**src/rtl/sat_accum.sv**
```systemverilog
// sat_accum: accumulator that clamps at all-ones and flags when its next value is all-ones
module sat_accum #(
   parameter int W  = 20,
   parameter int AW = 1
) (
   input  logic          clk,
   input  logic          reset,
   input  logic          clear,
   input  logic          en,
   input  logic [AW-1:0] add,
   output logic [W-1:0]  q,
   output logic          sat
);

   localparam int SW = (W > AW ? W : AW) + 1;

   logic [SW-1:0] sum;
   logic [W-1:0]  nxt;

   // widened sum so overflow past W bits clamps to all-ones
   always_comb begin
      sum = SW'(q) + SW'(add);
      nxt = !en ? q : (|sum[SW-1:W]) ? '1 : sum[W-1:0];
   end

   assign sat = &nxt;

   // register the clamped value
   always_ff @(posedge clk) begin
      if (reset || clear) q <= '0;
      else                q <= nxt;
   end

endmodule

```
**config.mk**
```make
export PLATFORM = asap7
export DESIGN_NAME = sat_accum
export DESIGN_NICKNAME = d
export VERILOG_FILES = /design/src/rtl/sat_accum.sv
export SDC_FILE = /design/constraint.sdc
export NUM_CORES = 1
export LEC_CHECK = 0
export BUFFER_PORTS_ARGS = -buffer_cell BUFx2_ASAP7_75t_R
export CAP_MARGIN = 25
export CORE_UTILIZATION = 43
export CORNER = TC
export DETAILED_ROUTE_END_ITERATION = 16
export PLACE_DENSITY = 0.66
export SYNTH_ARGS = -nofsm -noshare
export SYNTH_HDL_FRONTEND = slang
export SYNTH_SLANG_ARGS = --single-unit
```
**constraint.sdc**
```tcl
# times in ps, capacitances in fF
create_clock -name clk -period 720 [get_ports clk]
set_clock_uncertainty 5 [all_clocks]
set_input_delay 144 -clock clk [delete_from_list [all_inputs] [get_ports clk]]
set_output_delay 144 -clock clk [all_outputs]
set_load 2 [all_outputs]
```
Word-level counts from Yosys, hierarchy flattened
Cells that the tools add are included.
{"block": "totals", "register_bits": 20, "in_bits": 5, "elab_cells": 6}
{"block": "classes", "n_addsub": 1, "muxes": 2, "n_reduce_logical": 2}
{"operator": "$mux W20", "n": 2}
{"operator": "$add A20 B1 Y21", "n": 1}
{"operator": "$reduce_and A20 Y1", "n": 1}
{"operator": "$logic_or A1 B1 Y1", "n": 1}

Depth between registers and ports, before layout
Gate-level depths: netlist of run 1.
{"block": "depth", "depth_word": 4, "ltp_mapped": 7, "depth_no_buf": 6}

Least setup slack after synthesis of run 1
No wires, ideal clock.
{"block": "synth_path", "kind": "in2out", "startpoint": "in add", "endpoint": "out sat", "arrival_time_ps": 353.2, "slack_ps": 217.8, "cell_stages": 7, "path_buffers": 1, "path_cell_list": "NAND2x2 > OR3x2 > OR5x1 > BUFx6f > AO22x2 > AOI211x1 > AND4x2"}
{"block": "synth_between", "elab_chain_cells": 4}
{"element": "from (decl)", "line_no": "10", "text": "input logic [AW-1:0] add,"}
{"element": "$add A20 B1 Y21", "line_no": "22", "text": "sum = SW'(q) + SW'(add);"}
{"element": "$mux W20 (2 in a row)", "line_no": "23", "text": "nxt = !en ? q : (|sum[SW-1:W]) ? '1 : sum[W-1:0];"}
{"element": "$reduce_and A20 Y1", "line_no": "26", "text": "assign sat = &nxt;"}
{"element": "to (decl)", "line_no": "12", "text": "output logic sat"}
Every way passes these cells.

Worst setup path in the final report of run 1
{"block": "layout_path", "startpoint": "in en", "endpoint": "out sat"}
{"block": "layout_between", "elab_chain_cells": 2}
{"element": "from (decl)", "line_no": "9", "text": "input logic en,"}
{"element": "$mux W20", "line_no": "23"}
{"element": "$reduce_and A20 Y1", "line_no": "26"}
Every way passes these cells.

==> summary.txt, run 1 <==
CTS Hold Bufs = 0
Die W = 8.402 um
Combinational share of power = 0.041
Tot GR Track Use = 0.05570
Nets@finish = 166
Vias per inst = 6.015
CTS max path bufs = 2
Die ar. = 70.59 sq um
FF-to-FF path depth = 5
RR Endpoint = q[11]
Max Clk Rate = 1731 MHz
Initial DRC count = 34
Routed WL per cell = 1.532 um
Ys Warns = 1
Vias in the first global route = 1131
Nature of the critical path endpoint = output port
Peak supply drop = 654.1 uV
Uppermost layer routed = M5
Clock power frac = 0.289
Synth area leader = DFFHQNx1
GRT overflow = 0
Clk sinks = 20
Static leakage = 19.31 nW
Pwr Density = 2395 mW/mm^2
Final cell count without fillers = 205
Library cells used by synthesis = 29
Leading post-synthesis cells by cell area = DFFHQNx1, XNOR2x2, OA21x2
Slew headroom = 0.6785
Post-route antenna net violation count = 0
DR pass1 iterations = 2
Critical path arrival = 429 ps
Sw Share = 0.2281
Regs by FF count = q: 20 flops
Share of cells above drive strength 1 = 0.4528
NetSw = 0.01116 mW
Num CTS Buffers = 3
Min Clock Period, post-route = 577.8 ps
Fin. Hold Viols = 0
Largest net degree at the start of global routing = 14
Drt drc = 0
Clk slew on worst S/H paths = 32 ps
Slowest-stage cell, CP = OR5x1
First-pass GRT wire length = 502 um
Sequential share of power = 0.670
Overall Power = 0.04892 mW
Post-detail-place hpwl = 248.3 um
M3 wire length = 143 um
CP peak stage delay = 85 ps
CP most frequent cell = BUFx2
Commonest non-fill, non-tap cell in the layout = BUFx2
TritonCTS clock tree = built
Max-capacitance violation count = 0
Htree depth = 1
M2 wire length = 131 um
Dpl cells = 202
TNS Setup = 0 ps
Die Span Y = 8.402 um
Unrepaired setup endpoints after global routing = no
Starting Density = 0.4455
Synthesized area = 17.63 sq um
Most frequent cells in the layout = BUFx2, INVx1, DFFHQNx1
Worst-path maximum fanout = 9
Crit path kind = in -> out
Worst path cell trace = BUFx2, NAND2x2, OR3x2, OR5x1, AO22x2, AOI211x1, AND4x2, BUFx2
P&R area growth vs syn = 15.88%
Max reg flops = 20
Synth top area share = 0.3309
Internal Power = 0.03774 mW
CP startpoint = en
Period utilisation layout = 0.8025
Core area = 39.57 sq um
Slew Viols, Final = 0
Synthesized Nets = 142
HP Class = reg -> reg
M4 WL post-DR = 29 um
Ports = 26
Final setup vio count = 0
Vias after detailed routing = 1233
Clk Latency, worst-skew pair = 46 ps
Cells after synthesis = 137
Yosys reg bits = 20
Clock root buffer master = BUFx2
Port Buf Inserts = 25
Sequential share of the synthesized area = 0.3309
Reg-to-reg startpoint = q[0]
Post-cts gate resize count = 0
Setup WS post-layout = 142.2 ps
Final Core Density = 0.5162
Syn_area_per_cell = 0.1287 sq um
Ant. Diodes = 0
Routability congestion estimate = 0.4799
Slew at the pin closest to its max-slew limit = 102.9 ps
Nature of the critical path startpoint = input pin
Register-to-register setup slack = 396 ps
Crit path capture = sat
Post-CTS setup buffer count = 0
WL final = 314 um
Required time worst endpoint = 571 ps
Status = completed
Row count = 23
Setup WS pre-CTS = 144.1 ps
Top reg by flops = q
stage by stage:
stage	instance area (sq um)	hold WS, ps
after floorplan	17.63	52.84
after global placement	20.21	57.40
after detailed placement	20.21	56.92
after CTS	20.43	56.65
after global routing	20.43	59.94
final	20.43	57.14
kinds of logic (layout without fill, tap and decap cells):
group	after synthesis	in the layout	share of synthesized area
simple gates	50	50	0.2903
xor+xnor	13	13	0.1191
buf+inv	27	49	0.08519
flops	20	20	0.3309
compound gates	27	27	0.1745
worst max-delay path, delay by kind of cell:
family | cells | cell delay [ps]
AOI/OAI and AO/OA | 2 | 60
buffers and inverters | 2 | 38
and+or+nand+nor | 4 | 183
routing by layer:
layer,track usage,up-vias
M6,0,0
M4,0.01981,16
M5,0.01575,0
M3,0.1016,77
M1,-,509
M2,0.1357,631
M7,0,-
worst min-delay path by stage:
stage	startpoint	end	slack, ps	cells past startpoint
after detailed placement	q[19]	q[19]	57	1
after CTS	q[19]	q[19]	57	1
final	q[19]	q[19]	57	1
after global placement	q[19]	q[19]	57	1
after floorplan	q[19]	q[19]	53	1
after global routing	q[19]	q[19]	60	1
cell type report:
type                            count  area [sq um]
Clock buffer                        3        0.2187
Fill cell                         220         19.14
Inverter                           21        0.9185
Multi-Input combinational cell     90         10.29
Sequential cell                    20         5.832
Tap cell                           46         1.341
Timing Repair Buffer               25         1.823
power groups by stage:
stage,registers [mW],logic [mW],clock network (mW)
after floorplan,0.0343,0.00137,0
after global placement,0.0343,0.00201,0
after detailed placement,0.0343,0.00204,0
after CTS,0.0328,0.00204,0.0143
after global routing,0.0328,0.00212,0.0151
final,0.0328,0.00201,0.0141
cell usage after synthesis, drive strengths merged:
| cell | number |
|---|---|
| OR5 | 4 |
| NAND2 | 2 |
| AO21 | 1 |
| OA21 | 13 |
| AO22 | 1 |
| DFFHQN | 20 |
| AOI211 | 2 |
| OR3 | 8 |
| NOR2 | 9 |
| AND2 | 3 |
| AND4 | 2 |
| OR2 | 6 |
| XNOR2 | 13 |
| OA211 | 1 |
| NOR3 | 3 |
| AOI21 | 5 |
| OAI21 | 4 |
| BUF | 6 |
| OR4 | 12 |
| AND3 | 1 |
| INV | 21 |
(Power assumes the default switching activity.)
==> run 2: changes to the inputs <==
Clock period 720 ps to 550 ps, I/O delays scaled along.
==> run 2 against run 1 <==
Compared with the run above: sequential share of layout area fell by 0.28 points; largest power group unchanged; non-clock buffer count rose by 1; hold slack got worse by 1.0 ps; register-to-register slack got worse by 160 ps; critical path depth fell by 1; flip-flop and latch count did not move; total power rose by 40%; count of clock-buffer cells in the layout rose by 1.
==> summary.txt, run 2 (same netlist as run 1, synthesis figures left out) <==
Status = completed
Reg-to-reg startpoint = q[0]
Routed WL per cell = 1.512 um (-1.3%)
First-pass GRT wire length = 504 um (+0.40%)
FF-to-FF path depth = 5 (unchanged)
RR Endpoint = q[14]
Tot GR Track Use = 0.05625 (+0.0005463)
Hold EP = q[19]
Commonest non-fill, non-tap cell in the layout = BUFx2
Die Span Y = 8.402 um (unchanged)
Min Clock Period, post-route = 512.9 ps
Regs by FF count = q: 20 flops
Post-detail-place hpwl = 247.7 um (-0.24%)
Final setup vio count = 0 (unchanged)
Hold path start = q[19]
Worst Hold Path Cells = 1 (unchanged)
Worst-path maximum fanout = 8 (-1)
Vias after detailed routing = 1229 (-0.32%)
DR pass1 iterations = 2 (unchanged)
Static leakage = 19.65 nW (+1.8%)
Post-CTS setup buffer count = 0 (unchanged)
Period utilisation layout = 0.9326
Post-route antenna net violation count = 0 (unchanged)
Row count = 23 (unchanged)
Die W = 8.402 um (unchanged)
Nets@finish = 167 (+0.60%)
GRT overflow = 0 (unchanged)
TritonCTS clock tree = built
Top reg by flops = q
Nature of the critical path startpoint = register
CP most frequent cell = OR4x1
Max-capacitance violation count = 0 (unchanged)
Vias per inst = 5.937 (-1.3%)
Largest net degree at the start of global routing = 14 (unchanged)
Slowest-stage cell, CP = DFFHQNx1
Nature of the critical path endpoint = output port
Unrepaired setup endpoints after global routing = no
Most frequent cells in the layout = BUFx2, INVx1, DFFHQNx1
Required time worst endpoint = 435 ps (-136 ps)
Fillers = 226 (+2.7%)
Crit path kind = reg -> out
Drt drc = 0 (unchanged)
Port Buf Inserts = 25 (unchanged)
Pwr Density = 3312 mW/mm^2 (+38%)
Clk sinks = 20 (unchanged)
Slew Viols, Final = 0 (unchanged)
Worst path cell trace = OR4x1, OR4x1, OA21x2, OR5x1, AOI211x1, AND4x2, BUFx2
Slew at the pin closest to its max-slew limit = 102.2 ps (-0.6864 ps)
CTS Hold Bufs = 0 (unchanged)
CTS max path bufs = 2 (unchanged)
Peak supply drop = 1198 uV (+83%)
Fin. Hold Viols = 0 (unchanged)
Starting Density = 0.4455 (unchanged)
Critical path arrival = 398 ps (-31 ps)
Post-cts gate resize count = 0 (unchanged)
Slew headroom = 0.6807 (+0.002145)
Initial DRC count = 7 (-79%)
Routability congestion estimate = 0.4702 (-2.0%)
Final hold slack = 56.10 ps (-1.037 ps)
Clk Latency, worst-skew pair = 47 ps (about the same)
HP Class = reg -> reg
Max reg flops = 20 (unchanged)
Die ar. = 70.59 sq um (unchanged)
Clock root buffer master = BUFx2
TNS Setup = 0 ps (unchanged)
Register-to-register setup slack = 236 ps (-160 ps)
Htree depth = 1 (unchanged)
Share of cells above drive strength 1 = 0.4596 (+0.006797)
WL final = 313 um (-0.32%)
Max Clk Rate = 1950 MHz
Ports = 26 (unchanged)
Vias in the first global route = 1184 (+4.7%)
Clk slew on worst S/H paths = 36 ps (+4 ps)
Num CTS Buffers = 3 (unchanged)
Core area = 39.57 sq um (unchanged)
CP peak stage delay = 76 ps (-10 ps)
P&R area growth vs syn = 17.04%
Ant. Diodes = 0 (unchanged)
Overall Power = 0.06832 mW (+40%)
[run 2: stage by stage]
step                      cell area (sq um)    util  instances  worst slack [ps]
after global routing                  20.63  0.5214        207             28.68
after floorplan                       17.63       -        137             115.8
final                                 20.63  0.5214        207             37.07
after CTS                             20.63  0.5214        207             36.55
after detailed placement              20.30  0.5129        203             68.75
after global placement                20.30  0.5129        203             71.60
[run 2: critical path: cells and delay by family, from the launching register on]
family,cells,cell delay (ps)
compound gates,2,54
flops,1,76
simple gates,4,198
buf+inv,1,22
[run 2: metal layers]
| layer | routed length [um] | part of all wire | up-vias | global-route usage |
|---|---|---|---|---|
| M4 | 25 | 0.080 | 18 | 0.02281 |
| M6 | 0 | 0 | 0 | 0 |
| M2 | 129 | 0.41 | 643 | 0.1218 |
| M5 | 10 | 0.032 | 0 | 0.01890 |
| M1 | - | - | 513 | - |
| M3 | 147 | 0.47 | 55 | 0.1114 |
| M7 | 0 | 0 | - | 0 |
[run 2: area by class of cell]
class                           count  area (sq um)  share of cell area
Multi-Input combinational cell     90         10.29              0.4989
Sequential cell                    20         5.832              0.2827
Timing Repair Buffer               26         1.910             0.09258
Tap cell                           46         1.341             0.06502
Inverter                           21        0.9185             0.04452
Clock buffer                        4        0.3353             0.01625
[run 2: power breakdown]
part / internal (mW) / leakage, nW / switching, mW / total [mW]
Sequential: 0.0427 / 4.37 / 0.000156 / 0.0429
Clock: 0.00896 / 0.341 / 0.0138 / 0.0228
Combinational: 0.000919 / 14.9 / 0.00171 / 0.00264
Total: 0.0526 / 19.7 / 0.0157 / 0.0683
[run 2: worst max path at each step]
| stage | startpoint | endpoint | slack (ps) |
|---|---|---|---|
| global placement | en | sat | 72 |
| CTS | q[3] | sat | 37 |
| global route | q[3] | sat | 29 |
| finish | q[0] | sat | 37 |
| detailed placement | add | sat | 69 |
| floorplan | add | sat | 116 |
==> run 3: changes to the inputs <==
Settings changed: CAP_MARGIN 25 to 5, CTS_BUF_LIST from default to BUFx8_ASAP7_75t_R.
==> run 3 against run 2 <==
Compared with the run above: register-to-register slack better by 5 ps; critical path depth is the same; hold slack better by 1.1 ps; routed wire length is 2.2% higher; flip-flop and latch count unchanged; via count grew 1.5%; clock power up 71%; largest cell class unchanged.
==> summary.txt, run 3 (same netlist as run 1, synthesis figures left out) <==
Status = completed
Tot GR Track Use = 0.05783 (+0.001586)
Fin. Hold Viols = 0 (unchanged)
WL final = 320 um (+2.2%)
P&R area growth vs syn = 19.11%
Clk sinks = 20 (unchanged)
CTS Hold Bufs = 0 (unchanged)
Max reg flops = 20 (unchanged)
Slew headroom = 0.6799 (-0.0007630)
CTS max path bufs = 2 (unchanged)
Starting Density = 0.4455 (unchanged)
Worst-path maximum fanout = 8 (unchanged)
WP buf/inv = 1 (unchanged)
Die ar. = 70.59 sq um (unchanged)
Clk Latency, worst-skew pair = 45 ps (-2 ps)
Die Span Y = 8.402 um (unchanged)
Pwr Density = 4057 mW/mm^2 (+23%)
NetSw = 0.01630 mW (+3.9%)
Regs by FF count = q: 20 flops
CP delay by family, top = simple AND/OR/NAND/NOR gates
Row count = 23 (unchanged)
Die W = 8.402 um (unchanged)
Top reg by flops = q
Sw Share = 0.1914 (-0.03819)
Final setup vio count = 0 (unchanged)
Post-route antenna net violation count = 0 (unchanged)
Nature of the critical path endpoint = output port
Max-capacitance violation count = 0 (unchanged)
Max Clk Rate = 1979 MHz (+1.5%)
Vias in the first global route = 1193 (+0.76%)
Ant. Diodes = 0 (unchanged)
Peak supply drop = 1527 uV (+27%)
Share of cells above drive strength 1 = 0.4596 (unchanged)
DR pass1 iterations = 2 (unchanged)
Drt drc = 0 (unchanged)
Clk slew on worst S/H paths = 16 ps (-21 ps)
Slowest-stage cell, CP = DFFHQNx1
Post-detail-place hpwl = 247.7 um (unchanged)
Vias per inst = 6.029 (+1.5%)
First-pass GRT wire length = 512 um (+1.6%)
Static leakage = 20.27 nW (+3.1%)
Crit path kind = reg -> out
Required time worst endpoint = 435 ps (about the same)
Final Core Density = 0.5306 (+0.009211)
Nature of the critical path startpoint = register
TritonCTS clock tree = built
Post-cts gate resize count = 0 (unchanged)
Setup WS post-layout = 44.61 ps (+7.542 ps)
Critical path arrival = 390 ps (-8 ps)
Clock power frac = 0.459 (+0.126)
Setup WS pre-CTS = 68.75 ps (unchanged)
Port Buf Inserts = 25 (unchanged)
Num CTS Buffers = 3 (unchanged)
Htree depth = 1 (unchanged)
Nets@finish = 167 (unchanged)
HP Class = reg -> reg
TNS Setup = 0 ps (unchanged)
Fillers = 218 (-3.5%)
Slew at the pin closest to its max-slew limit = 102.4 ps (+0.2442 ps)
Clock root buffer master = BUFx8
Commonest non-fill, non-tap cell in the layout = BUFx2
Post-CTS setup buffer count = 0 (unchanged)
Sequential share of power = 0.510 (-0.118)
Slew Viols, Final = 0 (unchanged)
CP peak stage delay = 70 ps (-6 ps)
Most frequent cells in the layout = BUFx2, INVx1, DFFHQNx1
Vias after detailed routing = 1248 (+1.5%)
Core area = 39.57 sq um (unchanged)
Min Clock Period, post-route = 505.4 ps (-7.542 ps)
Internal Power = 0.06886 mW (+31%)
Initial DRC count = 13 (+6)
Worst path cell trace = OR4x1, OR4x1, OA21x2, OR5x1, AOI211x1, AND4x2, BUFx2
Period utilisation layout = 0.9189 (-0.01371)
Largest net degree at the start of global routing = 14 (unchanged)
Ports = 26 (unchanged)
GRT overflow = 0 (unchanged)
Combinational share of power = 0.031 (-0.008)
Unrepaired setup endpoints after global routing = no
Routability congestion estimate = 0.4702 (unchanged)
CP most frequent cell = OR4x1
Routed WL per cell = 1.546 um (+2.2%)
-- run 3: cell types whose count changed in the layout (fill, tap and decap cells not counted) --
cell    before  now
BUFx2       28   25
BUFx4f       1    0
BUFx8        0    4
-- run 3: layout make-up --
class                      instances  area (sq um)  area share
sequential                        20         5.832      0.2778
multi-input combinational         90         10.29      0.4903
timing repair buffer              26         1.910     0.09097
tap                               46         1.341     0.06389
inverter                          21        0.9185     0.04375
clock buffer                       4        0.6998     0.03333
-- run 3: worst paths after layout --
path / start / end / slack, ps / depth (start not counted)
setup reg to reg: q[0] / q[14] / 241 / 5
hold reg to reg: q[19] / q[19] / 57 / 1
hold / removal: q[19] / q[19] / 57 / 1
setup / recovery: q[0] / sat / 45 / 7
-- run 3: routing by layer --
layer / vias to the layer above / global-route usage / wire, um
M6: 0 / 0 / 0
M5: 0 / 0.02268 / 12
M3: 60 / 0.1160 / 152
M2: 657 / 0.1207 / 128
M7: - / 0 / 0
M4: 18 / 0.02341 / 26
M1: 513 / - / -
-- run 3: worst reg2reg max path: cells and delay by family, from the launching register on --
kind	cells	stage delay, ps
xor gates and xnor gates	1	33
DFF	1	70
and+or+nand+nor	3	171
AOI/OAI and AO/OA	1	21
-- run 3: power by group through the flow --
stage               logic, mW  clock network, mW  registers [mW]
finish                0.00265             0.0391          0.0435
floorplan             0.00179                  0          0.0449
detailed placement    0.00267                  0          0.0449
global route          0.00279             0.0404          0.0434
CTS                   0.00268             0.0394          0.0435
global placement      0.00265                  0          0.0449
-- run 3: stage by stage --
step,power (mW),cells,area [sq um],hold WS [ps]
2_1_floorplan,0.04664,137,17.63,52.84
3_3_place_gp,0.04753,203,20.30,56.64
3_5_place_dp,0.04755,203,20.30,56.78
4_1_cts,0.08555,207,21.00,57.19
5_1_grt,0.08663,207,21.00,59.10
6_report,0.08518,207,21.00,57.20
